File: config.mk
export PLATFORM = ihp-sg13g2
export DESIGN_NAME = sobel_stream_engine
export DESIGN_NICKNAME = d
export VERILOG_FILES = /design/src/rtl/sobel_stream_engine_pkg.sv /design/src/rtl/sobel_kernel.sv /design/src/rtl/sobel_stream_engine.sv
export SDC_FILE = /design/constraint.sdc
export NUM_CORES = 1
export LEC_CHECK = 0
export BUFFER_PORTS_ARGS = -buffer_cell sg13g2_buf_1
export CORE_MARGIN = 20
export CORE_UTILIZATION = 65
export CTS_CLUSTER_SIZE = 8
export DETAILED_ROUTE_END_ITERATION = 7
export GPL_TIMING_DRIVEN = 1
export PLACE_DENSITY = 0.83
export RECOVER_POWER = 100
export SLEW_MARGIN = 20
export SYNTH_ARGS = -nofsm -noshare
export SYNTH_HDL_FRONTEND = slang
export SYNTH_SLANG_ARGS = --single-unit
File: constraint.sdc
create_clock -name clk_i -period 7.03 [get_ports clk_i]
set_clock_uncertainty 0.2 [all_clocks]
set_input_delay 1.406 -clock clk_i [delete_from_list [all_inputs] [get_ports clk_i]]
set_output_delay 1.406 -clock clk_i [all_outputs]
set_load 0.05 [all_outputs]
File: src/rtl/sobel_stream_engine_pkg.sv
`default_nettype none
// ============================================================================
//  Module      : sobel_stream_engine_pkg
//  Description : Shared types and constants for the streaming Sobel engine.
//                MAX_PIXEL_BITS is the widest pixel the datapath carries.
//                Narrower pixels are zero-extended into it. IMG_WIDTH and
//                IMG_HEIGHT take their defaults from here.
//  Revision    : 1.0  initial release
// ============================================================================
package sobel_stream_engine_pkg;

  localparam int MAX_PIXEL_BITS     = 8;
  localparam int DEFAULT_IMG_WIDTH  = 8;
  localparam int DEFAULT_IMG_HEIGHT = 8;

  // Signed gradient width. The largest |Gx| or |Gy| is 4*(2^P-1), and the
  // sum of both magnitudes stays below 2^(P+3).
  localparam int GRAD_BITS = MAX_PIXEL_BITS + 3;

  localparam logic [GRAD_BITS-1:0] SAT_MAX = GRAD_BITS'((1 << MAX_PIXEL_BITS) - 1);

  typedef logic [MAX_PIXEL_BITS-1:0] pixel_t;

  // 3x3 window indexed [row][col]. Row 0 is the top row and col 0 is the
  // left (oldest) column.
  typedef pixel_t [2:0][2:0] window_t;

  typedef logic signed [GRAD_BITS-1:0] grad_t;

  // Zero-extend a pixel into the signed gradient domain.
  function automatic grad_t to_grad(input pixel_t p);
    return grad_t'(p);
  endfunction

endpackage : sobel_stream_engine_pkg
`default_nettype wire

File: src/rtl/sobel_kernel.sv
`default_nettype none
// ============================================================================
//  Module      : sobel_kernel
//  Description : Two-stage Sobel datapath.
//                Stage 1 registers Gx, Gy and the border/last tags.
//                Stage 2 registers the saturated |Gx|+|Gy| and masks border
//                results to zero. mag_o holds its value between updates.
//  Ports       : clk_i, nreset_i      clock, async active-low reset
//                valid_i              window_i holds a newly shifted window
//                border_i             result must be forced to zero
//                last_i               window belongs to the last pixel of a frame
//                window_i             3x3 window [row][col]
//                mag_o                saturated magnitude (held)
//                valid_o              one-cycle pulse when mag_o updates
//                last_o               one-cycle pulse with the last result
//  Revision    : 1.0  initial release
// ============================================================================
module sobel_kernel
  import sobel_stream_engine_pkg::*;
#(
  parameter int PX_BITS = MAX_PIXEL_BITS
) (
  input  logic               clk_i,
  input  logic               nreset_i,
  input  logic               valid_i,
  input  logic               border_i,
  input  logic               last_i,
  input  window_t            window_i,
  output logic [PX_BITS-1:0] mag_o,
  output logic               valid_o,
  output logic               last_o
);

  // Saturation limit for the configured pixel width (2^PX_BITS - 1).
  localparam logic [GRAD_BITS-1:0] c_sat_max = SAT_MAX >> (MAX_PIXEL_BITS - PX_BITS);

  grad_t                 w_gx;
  grad_t                 w_gy;
  logic [GRAD_BITS-1:0]  w_abs_gx;
  logic [GRAD_BITS-1:0]  w_abs_gy;
  logic [GRAD_BITS-1:0]  w_sum;
  logic [PX_BITS-1:0]    w_mag;
  logic                  w_unused_centre;

  grad_t                 r_gx;
  grad_t                 r_gy;
  logic                  r_valid1;
  logic                  r_border1;
  logic                  r_last1;
  logic [PX_BITS-1:0]    r_mag;
  logic                  r_valid2;
  logic                  r_last2;

  // The centre tap has zero weight in both Sobel kernels.
  assign w_unused_centre = ^window_i[1][1];

  always_comb begin
    w_gx = (to_grad(window_i[0][2]) + (to_grad(window_i[1][2]) <<< 1) + to_grad(window_i[2][2]))
         - (to_grad(window_i[0][0]) + (to_grad(window_i[1][0]) <<< 1) + to_grad(window_i[2][0]));
    w_gy = (to_grad(window_i[2][0]) + (to_grad(window_i[2][1]) <<< 1) + to_grad(window_i[2][2]))
         - (to_grad(window_i[0][0]) + (to_grad(window_i[0][1]) <<< 1) + to_grad(window_i[0][2]));
  end

  // Stage 1: gradients
  always_ff @(posedge clk_i or negedge nreset_i) begin
    if (!nreset_i) begin
      r_gx      <= '0;
      r_gy      <= '0;
      r_valid1  <= 1'b0;
      r_border1 <= 1'b0;
      r_last1   <= 1'b0;
    end else begin
      r_valid1 <= valid_i;
      if (valid_i) begin
        r_gx      <= w_gx;
        r_gy      <= w_gy;
        r_border1 <= border_i;
        r_last1   <= last_i;
      end
    end
  end

  always_comb begin
    w_abs_gx = r_gx[GRAD_BITS-1] ? GRAD_BITS'(-r_gx) : GRAD_BITS'(r_gx);
    w_abs_gy = r_gy[GRAD_BITS-1] ? GRAD_BITS'(-r_gy) : GRAD_BITS'(r_gy);
    w_sum    = w_abs_gx + w_abs_gy;
    w_mag    = (w_sum > c_sat_max) ? c_sat_max[PX_BITS-1:0] : w_sum[PX_BITS-1:0];
  end

  // Stage 2: saturated magnitude. The value is held while idle because the
  // consumer samples it asynchronously to the valid pulse.
  always_ff @(posedge clk_i or negedge nreset_i) begin
    if (!nreset_i) begin
      r_mag    <= '0;
      r_valid2 <= 1'b0;
      r_last2  <= 1'b0;
    end else begin
      r_valid2 <= r_valid1;
      r_last2  <= r_valid1 & r_last1;
      if (r_valid1) begin
        r_mag <= r_border1 ? '0 : w_mag;
      end
    end
  end

  assign mag_o   = r_mag;
  assign valid_o = r_valid2;
  assign last_o  = r_last2;

endmodule : sobel_kernel
`default_nettype wire

File: src/rtl/sobel_stream_engine.sv
`default_nettype none
// ============================================================================
//  Module      : sobel_stream_engine
//  Description : Streaming 3x3 Sobel stage. It takes one raster-order pixel
//                per strobe and keeps two line buffers and a 3x3 shift
//                window. It emits one saturated |Gx|+|Gy| per input pixel,
//                two cycles after the accepting edge. The result for pixel
//                (r,c) is centred on (r-1,c-1) and is zero on the two
//                leading rows and columns.
//  Ports       : clk_i, nreset_i    clock, async active-low reset
//                px_valid_i         one-cycle pixel strobe
//                px_gray_i          grayscale pixel
//                frame_start_i      restart: the next accepted pixel is (0,0)
//                px_sobel_o         last result, held between updates
//                px_sobel_valid_o   one-cycle pulse when px_sobel_o updates
//                frame_done_o       pulse with the result of pixel (H-1,W-1)
//  Revision    : 1.0  initial release
// ============================================================================
module sobel_stream_engine
  import sobel_stream_engine_pkg::*;
#(
  parameter int PX_BITS    = MAX_PIXEL_BITS,
  parameter int IMG_WIDTH  = DEFAULT_IMG_WIDTH,
  parameter int IMG_HEIGHT = DEFAULT_IMG_HEIGHT
) (
  input  logic               clk_i,
  input  logic               nreset_i,
  input  logic               px_valid_i,
  input  logic [PX_BITS-1:0] px_gray_i,
  input  logic               frame_start_i,
  output logic [PX_BITS-1:0] px_sobel_o,
  output logic               px_sobel_valid_o,
  output logic               frame_done_o
);

  localparam int c_col_w = $clog2(IMG_WIDTH);
  localparam int c_row_w = $clog2(IMG_HEIGHT);

  logic [c_col_w-1:0] r_col;
  logic [c_row_w-1:0] r_row;
  logic [c_col_w-1:0] w_col;
  logic [c_row_w-1:0] w_row;
  logic [c_col_w-1:0] w_col_nxt;
  logic [c_row_w-1:0] w_row_nxt;
  logic               w_col_last;
  logic               w_row_last;
  logic               w_border;
  pixel_t             w_px;

  pixel_t             r_lb0 [IMG_WIDTH];  // previous row
  pixel_t             r_lb1 [IMG_WIDTH];  // row before that
  window_t            r_window;
  logic               r_win_valid;
  logic               r_win_border;
  logic               r_win_last;

  assign w_px = pixel_t'(px_gray_i);

  // A frame restart takes effect in the same cycle. A coincident pixel
  // therefore sees position (0,0).
  always_comb begin
    w_col      = frame_start_i ? '0 : r_col;
    w_row      = frame_start_i ? '0 : r_row;
    w_col_last = (w_col == c_col_w'(IMG_WIDTH - 1));
    w_row_last = (w_row == c_row_w'(IMG_HEIGHT - 1));
    w_border   = (w_row < c_row_w'(2)) || (w_col < c_col_w'(2));
    w_col_nxt  = w_col;
    w_row_nxt  = w_row;
    if (px_valid_i) begin
      if (w_col_last) begin
        w_col_nxt = '0;
        w_row_nxt = w_row_last ? '0 : w_row + 1'b1;
      end else begin
        w_col_nxt = w_col + 1'b1;
      end
    end
  end

  always_ff @(posedge clk_i or negedge nreset_i) begin
    if (!nreset_i) begin
      r_col        <= '0;
      r_row        <= '0;
      r_win_valid  <= 1'b0;
      r_win_border <= 1'b0;
      r_win_last   <= 1'b0;
    end else begin
      r_col       <= w_col_nxt;
      r_row       <= w_row_nxt;
      r_win_valid <= px_valid_i;
      if (px_valid_i) begin
        r_win_border <= w_border;
        r_win_last   <= w_row_last && w_col_last;
      end
    end
  end

  // Line buffers and window data need no reset. Any stale content only
  // reaches border positions, and those results are masked to zero.
  always_ff @(posedge clk_i) begin
    if (px_valid_i) begin
      for (int r = 0; r < 3; r++) begin
        r_window[r][0] <= r_window[r][1];
        r_window[r][1] <= r_window[r][2];
      end
      r_window[0][2] <= r_lb1[w_col];
      r_window[1][2] <= r_lb0[w_col];
      r_window[2][2] <= w_px;
      r_lb1[w_col]   <= r_lb0[w_col];
      r_lb0[w_col]   <= w_px;
    end
  end

  sobel_kernel #(
    .PX_BITS (PX_BITS)
  ) u_kernel (
    .clk_i    (clk_i),
    .nreset_i (nreset_i),
    .valid_i  (r_win_valid),
    .border_i (r_win_border),
    .last_i   (r_win_last),
    .window_i (r_window),
    .mag_o    (px_sobel_o),
    .valid_o  (px_sobel_valid_o),
    .last_o   (frame_done_o)
  );

endmodule : sobel_stream_engine
`default_nettype wire
==> flow_summary.yaml, run 1 <==
synthesis:
  synth_area_um2: 27900
  avgSynthCellArea_um2: 16.0
  ys_seq_elements: 243
  yosys_warnings: 1
  ys_seq_area_frac: 0.427
  yosys_most_used_dff: "dfrbpq_1"
  synthCells: 1747
  synthDistinctLibCells: 38
global_routing:
  grt_overflow: 0
  grt_pass1_vias: 11900
  antenna_found_initial: 0
  grt_pass1_wl_um: 76100
  grt_max_degree: 9
  track_usage: 0.102
floorplanning:
  rows: 54
  core_area_um2: 42200
  initial_core_util: 0.661
  io_pins: 22
  die_area_um2: 61100
  die_width_um: 247
  chipHeight_um: 247
  nWellTaps: 0
finish:
  final_common_cell: "dfrbpq_1"
  most-common-layout-cells: "243 x dfrbpq_1, 200 x tiehi, 165 x nor2_1, 151 x mux2_1, 143 x a21oi_1"
  nNetsFinal: 1924
  drive_above_1_share: 0.0277
  num-fill-cells: 1903
  fin_util: 0.710
  diodes: 0
  area_growth_pct: 7.43
placed_design:
  gp_congestion: 0.465
  place_hpwl_um: 36500
  portBuffers: 21
  dp_slack_ns: 3.54
sta:
  period_share: 0.536
  min_period_ns: 3.77
  setup_viol_count_final: 0
  rsz0062_at_grt: "no"
  setup_tns_ns: 0
  max_slew_margin: 0.772
  final.setup.worst_slack_ns: 3.26
  worstMarginPinSlew_ns: 0.572
  fmax_ghz: 0.266
  hold_violations: 0
  drv_fanout: 0
  drv_slew: 0
worst_setup_path:
  critPathMaxFanout: 8
  rrSetupSlack_ns: 3.26
  cp-end-kind: "flop"
  setup.worst_path.class: "flop to flop"
  startpoint_type: "flop"
  path_cells: "a22oi_1, o21ai_1, a21o_1, and2_1, xnor2_1, a221oi_1, nor4_1, nor4_1, a221oi_1, nand4_1, nand4_1, nor2_1, nor2_1, xnor2_1, a21oi_1"
  cp_data_arrival_time_ns: 3.73
  cp_slowest_cell: "nor4_1"
  required_ns: 7.00
  worst_path_largest_cell_delay_ns: 0.50
power:
  irDropWorstVdd_v: 0.00708
  power_density_nw_per_um2: 241
  p_leak_nw: 954
routing:
  drtIter0Drc: 733
  drc: 0
  via_per_inst: 6.42
  wl_um: 47300
  via_count: 12300
  drtAntennaViolNets: 0
  drt_first_pass_iters: 4
  wl_per_cell_um: 24.8
clock_network:
  cts_hold_buf: 0
  clockBufferDepth: 3
  cts_tree: "built"
  ctsResizeCount: 0
  clk_pin_slew_ns: 0.03
  post-cts-setup-buffers: 0
  htree_levels: 3
  clock_latency_ns: 0.30
  cts_buffers: 40
  cts_sinks: 243
  clk_root_buffer_cell: "buf_8"
flow_run:
  drv_cap: 0
outcome:
  status: "finished, final reports clean"
worst_hold_path:
  hp-class: "flop to flop"
## kinds of logic (layout without fill, tap and decap cells)
family,after synthesis,in the layout,synth area share
buffers and inverters,253,219,0.0798
AND/OR/NAND/NOR,552,552,0.170
flip-flops,243,243,0.427
multiplexers,152,152,0.0996
other,1,200,0.000260
XOR/XNOR,159,159,0.0827
AO/OA/AOI/OAI,387,387,0.141
## Yosys cell counts, types with 30 or more instances
library cell,n,area [um2]
inv_1,48,261
buf_1,148,1070
a22oi_1,40,434
nand3_1,47,426
a21oi_1,143,1300
nor2_1,162,1180
xor2_1,39,566
xnor2_1,120,1740
nand4_1,30,327
mux2_1,151,2740
o21ai_1,133,1210
nand2_1,139,1010
dfrbpq_1,243,11900
a221oi_1,47,682
## worst paths after layout
| path | start | to | depth (start not counted) |
|---|---|---|---|
| max | r_window[8] | u_kernel.r_gy[9] | 15 |
| min | u_kernel.r_valid1 | u_kernel.valid_o | 0 |
| max reg2reg | r_window[8] | u_kernel.r_gy[9] | 15 |
| min reg2reg | u_kernel.r_valid1 | u_kernel.valid_o | 0 |
| max in group asynchronous | nreset_i | r_row[0] | 3 |
| min in group asynchronous | nreset_i | u_kernel.mag_o[2] | 1 |
## routing by layer
layer,share of wire,wire length (um),vias up,track usage
Metal1,-,-,6286,-
Metal2,0.56,26400,5641,0.273
Metal3,0.40,18900,349,0.145
Metal4,0.042,2010,0,0.00228
Metal5,0,0,-,0
## worst max-delay path: cells and delay by family (launching register included)
| kind | cells | cell delay [ns] |
|---|---|---|
| compound gates | 6 | 1.32 |
| xor+xnor | 2 | 0.41 |
| flops | 1 | 0.27 |
| simple gates | 7 | 1.45 |
## report_power, final
part / internal [mW] / total, mW / switching [mW]
sequential: 2.43 / 2.65 / 0.217
combinational: 1.49 / 3.40 / 1.91
clock: 0.775 / 1.19 / 0.410
## flip-flops by register name (all words and copies together) (netlist names), 3 cells and up
| signal | flops |
|---|---|
| r_row | 3 |
| r_lb0 | 64 |
| r_col | 3 |
| r_window | 72 |
| u_kernel.r_gx | 10 |
| u_kernel.mag_o | 8 |
| u_kernel.r_gy | 11 |
| r_lb1 | 64 |
## stage by stage
step	power [mW]	hold slack (ns)	instance area [um2]	instances
finish	7.23	0.0663	30000	1912
global route	7.70	0.0878	30000	1912
CTS	7.26	0.0677	30000	1912
detailed placement	6.06	0.0650	28300	1870
global placement	5.91	0.0636	28300	1870
floorplan	5.68	-0.00893	29300	1946
## cell type report
class | instances | area (um2) | area share
Sequential cell | 243 | 11900 | 0.397
Timing Repair Buffer | 129 | 936 | 0.0312
Inverter | 48 | 261 | 0.00872
Tie cell | 200 | 1450 | 0.0484
Multi-Input combinational cell | 1250 | 13700 | 0.457
Clock buffer | 42 | 1710 | 0.0570
(Power assumes the default switching activity.)
==> run 2, diff against run 1 <==
- ABC_AREA: default -> 1
- CORE_UTILIZATION: 65 -> 56
- PLACE_DENSITY: 0.83 -> 0.76
- clock period: 7.03 -> 3.45 ns (I/O delays scaled with it)
==> run 2 against run 1 <==
Compared with the run above: largest cell class is now sequential cells; fmax rose by 33%; non-clock buffer count fell by 10; setup slack got worse by 2.6 ns; register-to-register slack got worse by 2.6 ns; clock-buffer cell count did not move.
==> flow_summary.yaml, run 2 <==
worst_setup_path:
  cp-end-kind: "flop"
  reg2reg_from: "r_window[1]"
  startpoint_type: "flop"
  crit_path_start: "r_window[1]"
  cp_slowest_cell: "dfrbpq_1"
  required_ns: 3.42
  cpMostUsedCell: "nand2_1"
  worstReg2RegEnd: "u_kernel.r_gy[9]"
  r2r_cells: 26
  worst_path_largest_cell_delay_ns: 0.24
  critPathMaxFanout: 5
  cp_data_arrival_time_ns: 2.80
  cp-endpoint: "u_kernel.r_gy[9]"
  rrSetupSlack_ns: 0.62
  setup.worst_path.class: "flop to flop"
synthesis:
  yosys_warnings: 1
  synthDistinctLibCells: 30
  synth_area_leaders: "dfrbpq_1 48%, nand2_1 8.5%, o21ai_1 5.4%"
  yosysTopAreaCellShare: 0.483
  yosysMostFrequentCell: "nand2_1"
  synth_simple_gate_area_frac: 0.222
  synth.area.mux_share: 0.0376
  synthCells: 1668
  ys_seq_area_frac: 0.483
  synth_xor_area_frac: 0.0595
  avgSynthCellArea_um2: 14.8
  synth_comb_area_leader: "simple AND/OR/NAND/NOR gates"
  yosys_most_used_dff: "dfrbpq_1"
  ys_seq_elements: 243
  yosysTopAreaCell: "dfrbpq_1"
  synthTopCellsByCount: "290 x nand2_1, 243 x dfrbpq_1, 183 x inv_1"
  synth_area_um2: 24600
  synth_compound_area_frac: 0.128
global_routing:
  grt_pass1_wl_um: 70600
  grt_max_degree: 9
  grt_pass1_vias: 11200
  grt_overflow: 0
  antenna_found_initial: 0
  track_usage: 0.0940
placed_design:
  dp_slack_ns: 0.676
  place_hpwl_um: 34000
  gp_congestion: 0.483
  portBuffers: 21
routing:
  via_count: 11200
  drt_first_pass_iters: 4
  drc: 0
  drtAntennaViolNets: 0
  wl_um: 43500
  wl_metal4_um: 1560
  drtIter0Drc: 595
  via_per_inst: 5.76
  wl_per_cell_um: 22.3
  wl_metal2_um: 24700
  metal3_length_um: 17100
clock_network:
  clk_pin_slew_ns: 0.03
  cts_hold_buf: 0
  clock_latency_ns: 0.29
  cts_sinks: 243
  clk_root_buffer_cell: "buf_8"
  post-cts-setup-buffers: 0
  htree_levels: 3
  ctsResizeCount: 0
  clockBufferDepth: 3
  cts_tree: "built"
  cts_buffers: 40
sta:
  rsz0062_at_grt: "no"
  max_slew_margin: 0.777
  setup_viol_count_final: 0
  period_share: 0.821
  worstMarginPinSlew_ns: 0.559
  fmax_ghz: 0.353
  final.setup.worst_slack_ns: 0.616
  drv_slew: 0
  min_period_ns: 2.83
  drv_fanout: 0
  setup_tns_ns: 0
  hold_violations: 0
finish:
  diodes: 0
  top_regs: "r_window: 72 flops, r_lb0: 64 flops, r_lb1: 64 flops"
  area_growth_pct: 13.2
  top_register: "r_window"
  largest_reg_flops: 72
  drive_above_1_share: 0.0426
  nNetsFinal: 1960
  most-common-layout-cells: "303 x nand2_1, 243 x dfrbpq_1, 200 x tiehi, 183 x inv_1, 147 x o21ai_1"
  final_common_cell: "nand2_1"
floorplanning:
  io_pins: 22
  chipHeight_um: 250
  initial_core_util: 0.576
  die_area_um2: 62300
  rows: 54
  nWellTaps: 0
  core_area_um2: 42700
  die_width_um: 250
power:
  irDropWorstVdd_v: 0.0144
  power_density_nw_per_um2: 418
  p_leak_nw: 1080
  total_power_mw: 11.7
outcome:
  status: "finished, final reports clean"
flow_run:
  drv_cap: 0
worst_hold_path:
  hp-class: "flop to flop"
## run 2: cell types whose count changed after synthesis, moves of 26 or more
| cell | change |
|---|---|
| buf_2 | -26 |
| mux2_1 | -100 |
| inv_1 | +135 |
| nand3_1 | +68 |
| nand2_1 | +151 |
| buf_1 | -77 |
| xnor2_1 | -73 |
| a221oi_1 | -47 |
| nand2_2 | +47 |
| nand4_1 | -27 |
## run 2: kinds of logic (layout without fill, tap and decap cells)
kind of cell | Yosys count | count (layout)
AND/OR/NAND/NOR | 672 | 672
AO/OA/AOI/OAI | 336 | 336
buffers and inverters | 264 | 345
flip-flops | 243 | 243
XOR/XNOR | 101 | 101
multiplexers | 51 | 51
other | 1 | 200
## run 2: stage by stage
step           area, um2  hold WS [ns]  std cells  utilization
2_1_floorplan      26100      -0.00893       1867            -
3_3_place_gp       26200        0.0627       1906        0.614
3_5_place_dp       26200        0.0742       1906        0.614
4_1_cts            27900        0.0847       1948        0.654
5_1_grt            27900        0.0965       1948        0.653
6_report           27900        0.0800       1948        0.653
## run 2: per-layer routing
layer | GRT usage | share of wire | up-vias
Metal1 | - | - | 5975
Metal2 | 0.253 | 0.57 | 4988
Metal3 | 0.135 | 0.39 | 250
Metal4 | 0.000915 | 0.036 | 2
Metal5 | 0 | 0.00018 | -
## run 2: cell type report
type,instances,area (um2)
clock buffer,42,1710
fill,2134,14800
inverter,184,1000
multi-input combinational,1160,10900
sequential,243,11900
tie,200,1450
timing repair buffer,119,865
## run 2: power by group
part           switching [mW]  internal [mW]
Sequential              0.340           4.81
Combinational            2.43           1.67
Clock                   0.818           1.58
Total                    3.59           8.07
## run 2: how the worst min path moves through the flow
stage | startpoint | end | slack (ns) | cells past startpoint
final | u_kernel.r_last1 | u_kernel.last_o | 0.08 | 2
after detailed placement | u_kernel.r_valid1 | u_kernel.valid_o | 0.07 | 0
after floorplan | r_win_valid | u_kernel.r_valid1 | -0.009 | 0
after global placement | u_kernel.r_last1 | u_kernel.last_o | 0.06 | 2
after CTS | u_kernel.r_valid1 | u_kernel.valid_o | 0.08 | 0
after global routing | r_lb0[4][4] | r_lb0[4][4] | 0.1 | 2
## run 2: critical path, delay by kind of cell, from the launching register on
family	cells	cell delay (ns)
compound gates	1	0.24
flops	1	0.24
simple gates	25	2.07
==> run 3, diff against run 2 <==
- clock period: 3.45 -> 2.4 ns (I/O delays scaled with it)
==> run 3 against run 2 <==
Compared with the run above: the run now ends with setup timing unresolved; wire length increased by 2.0%; total power grew 51%; final cell count rose by 4.7%; design area increased by 3.5%; first-iteration DRC count decreased by 3.0%; non-clock buffer count increased by 92; setup slack worse by 0.70 ns; die area unchanged; highest routed layer is now Metal4.
==> flow_summary.yaml, run 3 (synthesized netlist as in run 2, its figures left out) <==
routing:
  drtAntennaViolNets: 0
  drt_first_pass_iters: 5
  via_per_inst: 5.72
  wl_per_cell_um: 21.7
  wl_um: 44300
  drc: 0
  via_count: 11700
  drtIter0Drc: 577
worst_setup_path:
  cp-end-kind: "flop"
  reg2reg_from: "r_window[1]"
  crit_path_start: "r_window[1]"
  critPathMaxFanout: 3
  startpoint_type: "flop"
  setup.worst_path.class: "flop to flop"
  cp_data_arrival_time_ns: 2.45
  required_ns: 2.36
finish:
  final_common_cell: "nand2_1"
  nNetsFinal: 2052
  largest_reg_flops: 72
  diodes: 0
  drive_above_1_share: 0.0838
  stdcell_area_um2: 28900
  most-common-layout-cells: "254 x nand2_1, 234 x dfrbpq_1, 200 x tiehi, 196 x buf_1, 178 x inv_1"
  fin_util: 0.676
  final_cells: 2040
  top_regs: "r_window: 72 flops, r_lb0: 64 flops, r_lb1: 64 flops"
  top_register: "r_window"
  area_growth_pct: 17.2
  num-fill-cells: 2132
sta:
  hold_violations: 0
  period_share: 1.04
  drv_slew: 0
  drv_fanout: 0
  final.setup.worst_slack_ns: -0.0865
  worstMarginPinSlew_ns: 0.329
  max_slew_margin: 0.869
  rsz0062_at_grt: "yes"
  setup_viol_count_final: 7
  fmax_ghz: 0.402
  setup_tns_ns: -0.222
  min_period_ns: 2.49
outcome:
  status: "finished with violations"
  failed_checks: "setup timing"
floorplanning:
  rows: 54
  nWellTaps: 0
  core_area_um2: 42700
  chipHeight_um: 250
  die_width_um: 250
  die_area_um2: 62300
  io_pins: 22
  initial_core_util: 0.576
clock_network:
  clockBufferDepth: 3
  cts_buffers: 40
  cts_hold_buf: 0
  clk_pin_slew_ns: 0.03
  cts_sinks: 243
  cts_tree: "built"
  htree_levels: 3
  clk_root_buffer_cell: "buf_8"
  clock_latency_ns: 0.29
placed_design:
  dp.cells: 1942
  gp_congestion: 0.475
  place_hpwl_um: 34300
  portBuffers: 21
  dpl_cell_area_um2: 26500
power:
  irDropWorstVdd_v: 0.0243
  power_density_nw_per_um2: 608
  p_leak_nw: 1020
  total_power_mw: 17.6
global_routing:
  grt_pass1_vias: 11200
  antenna_found_initial: 0
  grt_pass1_wl_um: 71100
  grt_max_degree: 9
  grt_overflow: 0
  track_usage: 0.0941
worst_hold_path:
  hold_start: "u_kernel.r_last1"
  hp-class: "flop to flop"
flow_run:
  drv_cap: 0
[run 3: path summary, 6_finish.rpt]
check                                         end  slack (ns)  cells past startpoint
worst max-delay path             u_kernel.r_gx[4]       -0.09                     23
worst min-delay path              u_kernel.last_o        0.07                      2
worst max register to register   u_kernel.r_gx[4]       -0.09                     23
worst min register to register    u_kernel.last_o        0.07                      2
max in group asynchronous       u_kernel.r_gx[10]        1.09                      3
min in group asynchronous        u_kernel.r_last1        0.38                      1
[run 3: where the power goes]
group	switching (mW)	total [mW]	internal, mW
combinational	3.87	6.72	2.85
clock	1.19	3.46	2.27
sequential	0.452	7.38	6.93
[run 3: through the flow]
stage               hold WS [ns]  setup WS [ns]
floorplan               -0.00893          0.170
global placement          0.0588        0.00540
detailed placement        0.0613         -0.114
CTS                       0.0698        0.00308
global route              0.0873         -0.257
finish                    0.0702        -0.0865
[run 3: per-layer routing]
layer | vias to the layer above | routed length [um] | track usage
Metal1 | 6174 | - | -
Metal2 | 5207 | 25400 | 0.253
Metal3 | 293 | 17400 | 0.135
Metal4 | 0 | 1590 | 0.000493
Metal5 | - | 0 | 0
[run 3: layout make-up]
type	count	area, um2	share of cell area
clock buffers	42	1710	0.0592
multi-input cells	1160	11200	0.387
flip-flops and latches	243	11900	0.413
tie cells	200	1450	0.0503
repair buffers	211	1590	0.0551
inverters	184	1010	0.0351
[run 3: critical path: stages (launching register included)]
cell and delay (ns):
dfrbpq_2 0.19, buf_2 0.09, buf_8 0.08, xnor2_1 0.15, xnor2_1 0.16, xor2_1 0.16
xnor2_1 0.11, buf_1 0.09, nor2_2 0.08, a21oi_2 0.04, inv_2 0.05, a21oi_2 0.06
o21ai_1 0.13, buf_1 0.10, buf_1 0.06, buf_1 0.06, buf_1 0.06, buf_1 0.07
buf_1 0.08, buf_1 0.07, buf_1 0.06, buf_1 0.07, xnor2_1 0.08, a21oi_1 0.07
[run 3: repair_timing]
action	CTS	global route
endpoints found under the setup margin	6	17
pin swaps	17	48
resized for setup	9	58
setup buffers	13	45
